--- src/rtl/wb_select_unit.sv ---
// wb_select_unit: registers the ALU/shifter/HI/LO writeback result, owns HI/LO and a shift-add MULTU unit.
module wb_select_unit #(
  parameter int WIDTH = 32
) (
  input  logic             clk,
  input  logic             reset,
  input  logic             in_valid,
  output logic             in_ready,
  input  logic [5:0]       funct,
  input  logic [WIDTH-1:0] alu_out,
  input  logic [WIDTH-1:0] shift_out,
  input  logic [WIDTH-1:0] src_a,
  input  logic [WIDTH-1:0] src_b,
  output logic             out_valid,
  output logic [WIDTH-1:0] data_out,
  output logic             out_illegal,
  output logic             busy,
  output logic [WIDTH-1:0] hi_out,
  output logic [WIDTH-1:0] lo_out
);
  localparam int CW = $clog2(WIDTH + 1);
  localparam logic [5:0] F_AND = 6'b100100, F_OR = 6'b100101, F_ADD = 6'b100000, F_SUB = 6'b100010,
                         F_SLT = 6'b101010, F_SLL = 6'b000000, F_MFHI = 6'b010000, F_MFLO = 6'b010010,
                         F_MULTU = 6'b011001;
  logic [WIDTH-1:0] data_q, data_d, hi_q, hi_d, lo_q, lo_d, mcand_q, mcand_d, mplier_q, mplier_d, sel;
  logic [2*WIDTH:0] acc_q, acc_d, acc_sh;
  logic [WIDTH:0]   sum;
  logic [CW-1:0]    cnt_q, cnt_d, cnt_nx;
  logic             valid_q, valid_d, illegal_q, illegal_d, busy_q, busy_d;
  logic             accept, is_mul, is_alu, known, start, done;
  always_comb begin
    accept    = in_valid && !busy_q;
    is_mul    = funct == F_MULTU;
    is_alu    = funct inside {F_AND, F_OR, F_ADD, F_SUB, F_SLT};
    known     = is_alu || funct inside {F_SLL, F_MFHI, F_MFLO};
    start     = accept && is_mul;
    sel       = is_alu ? alu_out : funct == F_SLL ? shift_out :
                funct == F_MFHI ? hi_q : funct == F_MFLO ? lo_q : '0;
    data_d    = accept && !is_mul ? sel : data_q;
    valid_d   = accept && !is_mul;
    illegal_d = accept && !is_mul && !known;
    // carry out of the upper-half add lands in bit 2*WIDTH before the shift
    sum       = acc_q[2*WIDTH:WIDTH] + {1'b0, mplier_q[0] ? mcand_q : '0};
    acc_sh    = {sum, acc_q[WIDTH-1:0]} >> 1;
    cnt_nx    = cnt_q - CW'(1);
    done      = busy_q && cnt_nx == '0;
    mcand_d   = start ? src_a : mcand_q;
    mplier_d  = start ? src_b : busy_q ? mplier_q >> 1 : mplier_q;
    acc_d     = start ? '0 : busy_q ? acc_sh : acc_q;
    cnt_d     = start ? CW'(WIDTH) : busy_q ? cnt_nx : cnt_q;
    busy_d    = start ? 1'b1 : done ? 1'b0 : busy_q;
    hi_d      = done ? acc_sh[2*WIDTH-1:WIDTH] : hi_q;
    lo_d      = done ? acc_sh[WIDTH-1:0] : lo_q;
  end
  always_ff @(posedge clk or posedge reset) begin
    if (reset) begin
      data_q    <= '0;
      valid_q   <= 1'b0;
      illegal_q <= 1'b0;
      busy_q    <= 1'b0;
      hi_q      <= '0;
      lo_q      <= '0;
      cnt_q     <= '0;
      acc_q     <= '0;
      mcand_q   <= '0;
      mplier_q  <= '0;
    end else begin
      data_q    <= data_d;
      valid_q   <= valid_d;
      illegal_q <= illegal_d;
      busy_q    <= busy_d;
      hi_q      <= hi_d;
      lo_q      <= lo_d;
      cnt_q     <= cnt_d;
      acc_q     <= acc_d;
      mcand_q   <= mcand_d;
      mplier_q  <= mplier_d;
    end
  end
  assign in_ready    = !busy_q;
  assign busy        = busy_q;
  assign out_valid   = valid_q;
  assign out_illegal = illegal_q;
  assign data_out    = data_q;
  assign hi_out      = hi_q;
  assign lo_out      = lo_q;
endmodule

--- config.mk ---
export PLATFORM = ihp-sg13g2
export DESIGN_NAME = wb_select_unit
export DESIGN_NICKNAME = d
export VERILOG_FILES = /design/src/rtl/wb_select_unit.sv
export SDC_FILE = /design/constraint.sdc
export NUM_CORES = 1
export LEC_CHECK = 0
export BUFFER_PORTS_ARGS = -buffer_cell sg13g2_buf_4
export CAP_MARGIN = 20
export CELL_PAD_IN_SITES_DETAIL_PLACEMENT = 0
export CELL_PAD_IN_SITES_GLOBAL_PLACEMENT = 1
export CORE_AREA = 22 22 268 271
export CTS_CLUSTER_SIZE = 7
export DETAILED_ROUTE_END_ITERATION = 10
export DIE_AREA = 0 0 290 293
export PLACE_DENSITY_LB_ADDON = 0.1
export SYNTH_ARGS = -nofsm -noshare
export SYNTH_HDL_FRONTEND = slang
export SYNTH_SLANG_ARGS = --single-unit
--- constraint.sdc ---
create_clock -name clk -period 4.5 [get_ports clk]
set_input_delay 0.225 -clock clk [delete_from_list [all_inputs] [get_ports clk]]
set_output_delay 0.225 -clock clk [all_outputs]
set_load 0.005 [all_outputs]
# == Word level (Yosys, flattened, before mapping) ==
# Cells that the tools add are included.
# totals
regBits,234
latchBits,0
ramBits,0
romBits,0
input_bits,137
out_inout_bits,100
wordCells,48
memories,0
# op_classes
add_sub_neg,2
n_mul,0
n_div,0
n_lt_le_gt_ge,0
n_eq_ne,8
n_shift,0
muxes,13
bitwise,0
reduce_logical,15
# op_table
operator,count
32-bit 2-to-1 mux,7
65-bit 2-to-1 mux,2
33-bit by 32-bit adder with 33-bit output,1
6-bit equality test (second input constant),5
6-bit by 5-bit equality test with 1-bit output (second input constant),3
6-bit logical NOT,2
6-bit 2-to-1 mux,2
6-bit by 1-bit subtractor with 6-bit output (second input constant),1
1-bit logical AND,5
5-bit nonzero test,1
2-bit nonzero test,2
1-bit logical NOT,3
3-bit nonzero test,1
1-bit 2-to-1 mux,2
1-bit logical OR,1

# == Depth between registers and ports, before layout ==
# Gate-level depths: netlist (run 1).
# depth
ltp_word,5
mapped_depth,13
mapped_depth_nobuf,9

# == Worst setup path after synthesis (run 1) ==
# No wires, ideal clock.
# synth_timing
path_type,flip-flop to flip-flop
startpoint,register acc_q[38]
endpoint,register acc_q[54]
setup_time_ps,132
arrival_ps,1449
required_time_ps,4368
setup_slack_ps,2919
stages_incl_launch_ff,11
path_buffers,1
synth_period_minus_slack_ps,1581
path_cell_list,dfrbpq_1 -> buf_16 -> a22oi_1 -> and2_2 -> a221oi_1 -> a21o_2 -> o21ai_1 -> a21oi_2 -> or4_1 -> a22oi_1 -> nand4_1
# synth_between
elab_chain_cells,3
# synth_rtl
element,line,text
from (decl),26,"logic [2*WIDTH:0] acc_q, acc_d, acc_sh;"
from (signal assigned),64,acc_q <= '0;
from (signal assigned),75,acc_q <= acc_d;
33-bit by 32-bit adder with 33-bit output,43,"sum = acc_q[2*WIDTH:WIDTH] + {1'b0, mplier_q[0] ? mcand_q : '0};"
65-bit 2-to-1 mux (2 in a row),49,acc_d = start ? '0 : busy_q ? acc_sh : acc_q;
# Every way passes these cells. The select of a mux whose other input is x is not followed.
# A chain may end at the register's enable or synchronous reset.

# == Final worst setup path (run 1) ==
# layout_timing
startpoint,register mplier_q[0]
endpoint,register hi_q[31] (netlist: hi_out[31])
# layout_between
elab_chain_cells,2
# layout_rtl
element,line,text
from (decl),25,"logic [WIDTH-1:0] data_q, data_d, hi_q, hi_d, lo_q, lo_d, mcand_q, mcand_d, mplier_q, mplier_d, sel;"
from (signal assigned),77,mplier_q <= mplier_d;
32-bit 2-to-1 mux,43,
33-bit by 32-bit adder with 33-bit output,43,
to (signal assigned),72,hi_q <= hi_d;
to (decl),25,
# Every way passes these cells.

==> results of run 1 <==
state kept, by name (all words and copies together) (netlist names):
register     count
out_illegal      1
cnt_q            6
hi_out          32
acc_q           63
data_out        32
out_valid        1
lo_out          32
mcand_q         32
mplier_q        32
busy             1
per-layer routing:
layer / wire [um] / vias up / part of all wire / GRT usage
Metal2: 32300 / 5686 / 0.52 / 0.227
Metal3: 28200 / 171 / 0.46 / 0.151
Metal4: 1100 / 0 / 0.018 / 0.00195
Metal1: - / 6280 / - / -
Metal5: 0 / - / 0 / 0
Yosys cell counts (all sizes together), types with 44 or more instances:
| master | number |
|---|---|
| xnor2 | 44 |
| nand3 | 57 |
| a21oi | 71 |
| nor2 | 49 |
| a22oi | 100 |
| buf | 148 |
| mux2 | 105 |
| dfrbpq | 232 |
| nand2 | 186 |
| o21ai | 214 |
| inv | 71 |
| nor2b | 67 |
cell type report:
type | count | area [um^2]
fillers | 3476 | 30000
multi-input cells | 1115 | 11700
flip-flops and latches | 232 | 11400
repair buffers | 424 | 4790
clock buffers | 50 | 2070
inverters | 71 | 394
clock inverters | 1 | 5.44
how the worst min path moves through the flow:
stage	slack [ps]	depth (start not counted)	startpoint	end
after floorplan	270	2	cnt_q[4]	cnt_q[4]
after global placement	280	2	data_out[1]	data_out[1]
after detailed placement	280	2	data_out[0]	data_out[0]
after CTS	50	3	src_a[30]	mcand_q[30]
after global routing	30	3	src_a[4]	mcand_q[4]
final	80	3	src_a[30]	mcand_q[30]
worst min-delay path: stages:
cell and delay (ps):
buf_4 60, nand2_1 30, o21ai_1 40
power groups by stage:
stage | sequential [W] | clock (W) | combinational [W]
global route | 0.00379 | 0.00226 | 0.00178
CTS | 0.00375 | 0.00217 | 0.00161
global placement | 0.00376 | 0 | 0.00159
floorplan | 0.00364 | 0 | 0.00135
finish | 0.00374 | 0.00216 | 0.00160
detailed placement | 0.00376 | 0 | 0.00160
logic make-up (layout without fill, tap and decap cells):
family	Yosys count	count (layout)	share of synthesized area
compound gates	418	418	0.165
flops	232	232	0.451
simple gates	520	520	0.183
xor+xnor	72	72	0.0415
mux	105	105	0.0756
buf+inv	219	546	0.0836
through the flow:
stage | hold WS [ps] | util | instances | area, um^2
final | 75.6 | 0.503 | 1893 | 30300
after floorplan | 268 | - | 1566 | 25200
after global routing | 30.1 | 0.503 | 1893 | 30300
after detailed placement | 279 | 0.468 | 1842 | 28300
after global placement | 276 | 0.468 | 1842 | 28300
after CTS | 46.8 | 0.503 | 1893 | 30300
==> results.cfg, run 1 <==
[status]
status = completed

[clock_tree]
clock_path_buffers = 3
clock_latency_ps = 310
clk_pin_slew_worst_paths_ps = 30
cts_inserted_buffers = 43
cts_tree = built
clockRootBuffer = buf_8
cts_hold_buf = 0
cts_setup_buffers = 0
htreeDepth = 3
cts_resized = 0
cts_sinks = 232

[worst_setup_path]
critPathLaunchType = register
end_kind = register
critical_path_class = register to register
cpLargestDelayFamily = compound AO/OA/AOI/OAI gates
cp_slowest_cell = a221oi_1
cp.arrival_ps = 2580
r2r_setup_slack_ps = 2090
r2r-end = hi_out[31]
r2r_start = mplier_q[0]
endpoint = hi_out[31]
required_ps = 4680
path_buf_inv = 3
cp_num_cells = 12
worstPathMaxFanout = 8
slowest_delay_ps = 520
critPathLaunch = mplier_q[0]
reg2reg_depth = 12
cp_cell_sequence = buf_1 > buf_1 > buf_1 > o21ai_1 > and3_1 > a221oi_1 > and2_1 > nor4_1 > a221oi_1 > o21ai_1 > a221oi_1 > o21ai_1

[placed_design]
dp_hpwl_mm = 49.9
io_buffers = 236
gp_congestion = 0.612
preCtsSetupSlack_ps = 2080

[finish]
nNetsFinal = 2024
area_growth_pct = 20.5
antenna_cells = 0
final_cell_mix = 236 x buf_4, 232 x dfrbpq_1, 214 x o21ai_1
drive_gt1_frac = 0.163
final_common_cell = buf_4

[detailed_routing]
drtIter0Drc = 653
drc = 0
via_per_inst = 6.41
via_count = 12100
first_pass_iters = 5
antenna_left = 0
routed_wl_mm = 61.6
wl_per_cell_um = 32.5

[global_route]
grt_pass1_vias = 12500
antenna_found_initial = 0
grt_first_pass_wirelength_mm = 91.3
grt_start_max_net_pins = 9
grt_usage = 0.0930
grt_overflow = 0

[power]
total_power_w = 0.00750
max-vdd-ir-drop_v = 0.00473
combPwrFrac = 0.214
p_clk_frac = 0.288
power.density_nw_per_um2 = 247
power_switching_w = 0.00191
intPower_w = 0.00559
power_frac_seq = 0.499
p_leak_nw = 2080
swShare = 0.255

[synthesis]
synth.largest_area_cell = dfrbpq_1
yosysSeqAreaShare = 0.451
syn-num-nets = 1703
synth.area.top_cells = dfrbpq_1 45%, o21ai_1 7.7%, mux2_1 7.6%
syn_inst = 1566
synth_cell_types = 40
yosys_warnings = 1
syn_area_per_cell_um2 = 16.1
yosys_register_bits = 232
synth_top_area_frac = 0.451
syn_area_um2 = 25200
ys.flop_type = dfrbpq_1

[timing]
maxSlewViolCount = 0
drv_fanout = 0
period_share = 0.534
layout_setup_ws_ps = 2090
fin_tns_setup_ps = 0
worstMarginPinSlew_ps = 628
fin_crit_ps = 2410
fmax_ghz = 0.416
maxSlewHeadroom = 0.750
setup_viol = 0
hold_violations = 0
skew_ps = 13.8
rsz0062_at_grt = no

[floorplanning]
die_w_um = 290
num_io_pins = 237
rows = 65
dieHeight_um = 293
fp.dieArea_um2 = 85000
core_um2 = 60400
start_util = 0.417
tap_cells = 0

[run]
maxCapViolCount = 0

[hold_path]
hold_class = input pin to register
(Power assumes the default switching activity.)
==> inputs of run 2 (changes only) <==
ABC_AREA = 1   (was unset)
CORE_AREA = 22 22 248 251   (was 22 22 268 271)
DIE_AREA = 0 0 270 273   (was 0 0 290 293)
clock period = 2.1 ns   (was 4.5 ns; I/O delays follow)
==> results.cfg, run 2 <==
[status]
status = complete, but fails checks
violations = setup timing

[floorplanning]
fp.dieArea_um2 = 73700
rows = 60
dieHeight_um = 273
start_util = 0.394
core_um2 = 51200
die_w_um = 270
tap_cells = 0
num_io_pins = 237

[global_route]
grt_first_pass_wirelength_mm = 75.2
grt_overflow = 0
grt_pass1_vias = 10900
grt_start_max_net_pins = 9
antenna_found_initial = 0
grt_usage = 0.0881

[worst_setup_path]
cp.arrival_ps = 2540
worstPathMaxFanout = 6
end_kind = register
critPathLaunch = mplier_q[0]
cp_slowest_cell = dfrbpq_2
critPathLaunchType = register
crit_top_cell = nand2_2
required_ps = 2290
critical_path_class = register to register
r2r_start = mplier_q[0]
slowest_delay_ps = 190

[timing]
setup_viol = 23
fmax_ghz = 0.425
period_share = 1.12
hold_slack_ps = 37.2
drv_fanout = 0
hold_violations = 0
worstMarginPinSlew_ps = 472
fin_tns_setup_ps = -3450
fin_crit_ps = 2350
maxSlewViolCount = 0
maxSlewHeadroom = 0.812
rsz0062_at_grt = yes
layout_setup_ws_ps = -251
skew_ps = 11.5

[power]
combPwrFrac = 0.217
p_leak_nw = 1660
power_switching_w = 0.00390
power.density_nw_per_um2 = 585
swShare = 0.236
total_power_w = 0.0165
p_clk_frac = 0.278
intPower_w = 0.0126
max-vdd-ir-drop_v = 0.0174
power_frac_seq = 0.505

[synthesis]
synth_cell_types = 26
synthMuxAreaShare = 0.0189
yosysSeqAreaShare = 0.564
synth.area.top_cells = dfrbpq_1 56%, o21ai_1 7.2%, nand2_1 5.6%
post-synth-top-count-cell = dfrbpq_1
synth_top_area_frac = 0.564
synth_common_cells = 232 x dfrbpq_1, 165 x inv_1, 159 x o21ai_1
yosys_warnings = 1
synth-simple-area-share = 0.147
yosys_register_bits = 232
syn_inst = 1224
synth.largest_area_cell = dfrbpq_1
syn_area_per_cell_um2 = 16.5
synth_comb_area_leader = compound AO/OA/AOI/OAI gates
syn_area_um2 = 20200
synth-xor-area-share = 0.0202
ys.flop_type = dfrbpq_1
syn-num-nets = 1361
synth_compound_area_frac = 0.176

[detailed_routing]
wl_per_cell_um = 28.0
via_count = 10200
antenna_left = 0
drtIter0Drc = 455
drc = 0
first_pass_iters = 4
routed_wl_mm = 49.5
via_per_inst = 5.74

[placed_design]
placed_cell_area_um2 = 24600
dp_hpwl_mm = 39.1
io_buffers = 236
gp_congestion = 0.546

[finish]
antenna_cells = 0
nNetsFinal = 1896
final_common_cell = buf_4
regMostFlops = acc_q
area_growth_pct = 40.1
largest_register_ffs = 63
drive_gt1_frac = 0.216
final_cell_mix = 240 x buf_4, 238 x buf_1, 231 x dfrbpq_1
n_fill_cell = 2747
fin_area_um2 = 28200

[clock_tree]
cts_sinks = 232
cts_inserted_buffers = 43
htreeDepth = 3
clk_pin_slew_worst_paths_ps = 30
clockRootBuffer = buf_8
clock_path_buffers = 3
clock_latency_ps = 310
cts_tree = built

[hold_path]
min_from = shift_out[7]
hold_class = input pin to register

[run]
maxCapViolCount = 0
run 2: repair_timing:
item,4_1_cts,5_1_grt
pin swaps,4,10
setup endpoints to repair,20,37
resized for setup,17,20
setup buffers,57,10
hold buffers,63,3
endpoints found under the hold margin,63,3
run 2: cell type report:
class                   count  area [um^2]  area share
clock buffers              53         2090      0.0741
repair buffers            560         6480       0.230
clock inverters             1         5.44    0.000193
multi-input cells         757         7380       0.261
inverters                 165          909      0.0322
flip-flops and latches    232        11400       0.403
run 2: cells by family after synthesis:
group / after synthesis
DFF: 232
AOI/OAI and AO/OA: 351
xor gates and xnor gates: 28
buffers and inverters: 235
and+or+nand+nor: 357
muxes: 21
run 2: layer usage:
metal / GRT usage / share of wire / routed length (um)
Metal4: 0.000238 / 0.017 / 846
Metal5: 0 / 0 / 0
Metal2: 0.209 / 0.51 / 25400
Metal3: 0.149 / 0.47 / 23300
run 2: power by group through the flow:
stage	registers, W	clock network [W]	logic [W]
after floorplan	0.00821	0	0.00196
after detailed placement	0.00840	0	0.00334
after global routing	0.00848	0.00481	0.00403
final	0.00835	0.00460	0.00358
after CTS	0.00837	0.00464	0.00357
after global placement	0.00840	0	0.00329
run 2: through the flow:
| stage | setup slack [ps] | instances | utilization |
|---|---|---|---|
| after global placement | -182 | 1602 | 0.481 |
| after detailed placement | -204 | 1603 | 0.481 |
| after global routing | -448 | 1768 | 0.552 |
| after floorplan | -179 | 1224 | - |
| after CTS | -123 | 1777 | 0.551 |
| final | -251 | 1768 | 0.552 |
run 2: worst paths after layout:
kind	to	slack (ps)	depth (start not counted)
min in group asynchronous	mcand_q[9]	120	3
setup reg to reg	acc_q[60]	-250	34
hold / removal	data_out[7]	40	3
setup / recovery	acc_q[60]	-250	34
max in group asynchronous	cnt_q[2]	1360	6
hold reg to reg	acc_q[23]	290	2
run 2: worst max-delay path: cells and delay by family, from the launching register on:
family                 cells  cell delay (ps)
AOI/OAI and AO/OA          1               80
buffers and inverters      3              240
and+or+nand+nor           30             1730
DFF                        1              190
==> inputs of run 3 (changes only) <==
CTS_BUF_LIST = sg13g2_buf_16   (was unset)
==> results.cfg, run 3 (same netlist as run 2, synthesis figures left out) <==
[status]
status = complete, but fails checks
violations = setup timing

[detailed_routing]
antenna_left = 0
routed_wl_mm = 49.2
wl_metal3_mm = 23.2
drc = 0
drtIter0Drc = 505
wl_metal2_mm = 24.9
via_count = 10000
via_per_inst = 5.81
wl_per_cell_um = 28.5
wl_metal4_mm = 1.05
first_pass_iters = 6
top_layer_used = Metal5

[clock_tree]
cts_tree = built
clock_latency_ps = 260
cts_sinks = 232
clock_path_buffers = 3
htreeDepth = 3
clockRootBuffer = buf_16
cts_inserted_buffers = 43
clk_pin_slew_worst_paths_ps = 20

[worst_setup_path]
cp_slowest_cell = dfrbpq_2
critPathLaunchType = register
end_kind = register
cp.arrival_ps = 2500
crit_top_cell = nand2_2
critical_path_class = register to register
r2r-end = acc_q[60]
r2r_setup_slack_ps = -260
required_ps = 2240
slowest_delay_ps = 190
reg2reg_depth = 34
r2r_start = mplier_q[0]
worstPathMaxFanout = 6

[timing]
layout_setup_ws_ps = -255
maxSlewHeadroom = 0.794
maxSlewViolCount = 0
rsz0062_at_grt = yes
drv_fanout = 0
skew_ps = 6.23
hold_violations = 0
setup_viol = 23
fin_tns_setup_ps = -3540
fin_crit_ps = 2360
period_share = 1.12
worstMarginPinSlew_ps = 517
fmax_ghz = 0.425
hold_slack_ps = 33.8

[hold_path]
hold_class = input pin to register
min_from = src_a[8]
worstHoldPathCells = 3
min_to = mcand_q[8]

[finish]
largest_register_ffs = 63
area_growth_pct = 37.8
drive_gt1_frac = 0.220
final_common_cell = buf_4
fin_util = 0.543
antenna_cells = 0
nNetsFinal = 1856
final_cell_mix = 240 x buf_4, 237 x buf_1, 231 x dfrbpq_1
regMostFlops = acc_q

[global_route]
grt_start_max_net_pins = 9
grt_first_pass_wirelength_mm = 74.4
grt_overflow = 0
antenna_found_initial = 0
grt_usage = 0.0875
grt_pass1_vias = 10700

[floorplanning]
dieHeight_um = 273
fp.dieArea_um2 = 73700
num_io_pins = 237
die_w_um = 270
tap_cells = 0
rows = 60
core_um2 = 51200
start_util = 0.394

[power]
max-vdd-ir-drop_v = 0.0147
power.density_nw_per_um2 = 607
p_leak_nw = 1680

[placed_design]
io_buffers = 236
dp_hpwl_mm = 39.1
gp_congestion = 0.546

[run]
maxCapViolCount = 0
## run 3: changes by cell type in the layout (fill, tap and decap cells not counted)
cell | previous run | this run
buf_2 | 16 | 15
buf_16 | 41 | 50
nor3_2 | 2 | 1
nor3_1 | 21 | 22
buf_8 | 12 | 3
inv_1 | 162 | 165
dlygate4sd3_1 | 66 | 25
buf_1 | 238 | 237
## run 3: layer usage
metal / vias to the layer above / GRT usage
Metal1: 5319 / -
Metal2: 4566 / 0.208
Metal3: 148 / 0.149
Metal4: 6 / 0.000238
Metal5: - / 0
## run 3: critical path: cells and delay by family (launching register included)
family	cells	cell delay [ps]
DFF	1	190
AOI/OAI and AO/OA	1	80
buffers and inverters	3	240
and+or+nand+nor	30	1750
## run 3: area by class of cell
class | instances | area, um^2
clock buffers | 50 | 2270
clock inverters | 4 | 21.8
fillers | 2788 | 23400
inverters | 165 | 909
multi-input cells | 757 | 7380
flip-flops and latches | 232 | 11400
repair buffers | 520 | 5820
## run 3: metrics by stage
| stage | worst slack, ps | power [W] | instances | instance area (um^2) |
|---|---|---|---|---|
| finish | -255 | 0.0168 | 1728 | 27800 |
| global route | -450 | 0.0176 | 1728 | 27800 |
| CTS | -131 | 0.0169 | 1734 | 27700 |
| detailed placement | -204 | 0.0117 | 1603 | 24600 |
| global placement | -182 | 0.0117 | 1602 | 24600 |
| floorplan | -179 | 0.0102 | 1224 | 20200 |
## run 3: how the worst max path moves through the flow
stage / startpoint / to / depth (start not counted)
2_1_floorplan: mplier_q[0] / hi_out[30] / 32
3_3_place_gp: mplier_q[0] / hi_out[31] / 32
3_5_place_dp: mplier_q[0] / acc_q[63] / 32
4_1_cts: mplier_q[0] / acc_q[60] / 34
5_1_grt: mplier_q[0] / acc_q[63] / 38
6_report: mplier_q[0] / acc_q[60] / 34
## run 3: where the power goes
group	switching (W)	internal, W
Sequential	0.000545	0.00781
Clock	0.00149	0.00346
Combinational	0.00190	0.00163
## run 3: timing repair
| action | 4_1_cts | 5_1_grt |
|---|---|---|
| gates resized for setup | 16 | 19 |
| pin swaps | 4 | 10 |
| endpoints found under the setup margin | 20 | 38 |
| setup buffers | 57 | 10 |
| endpoints found under the hold margin | 20 | 5 |
| hold buffers | 20 | 5 |
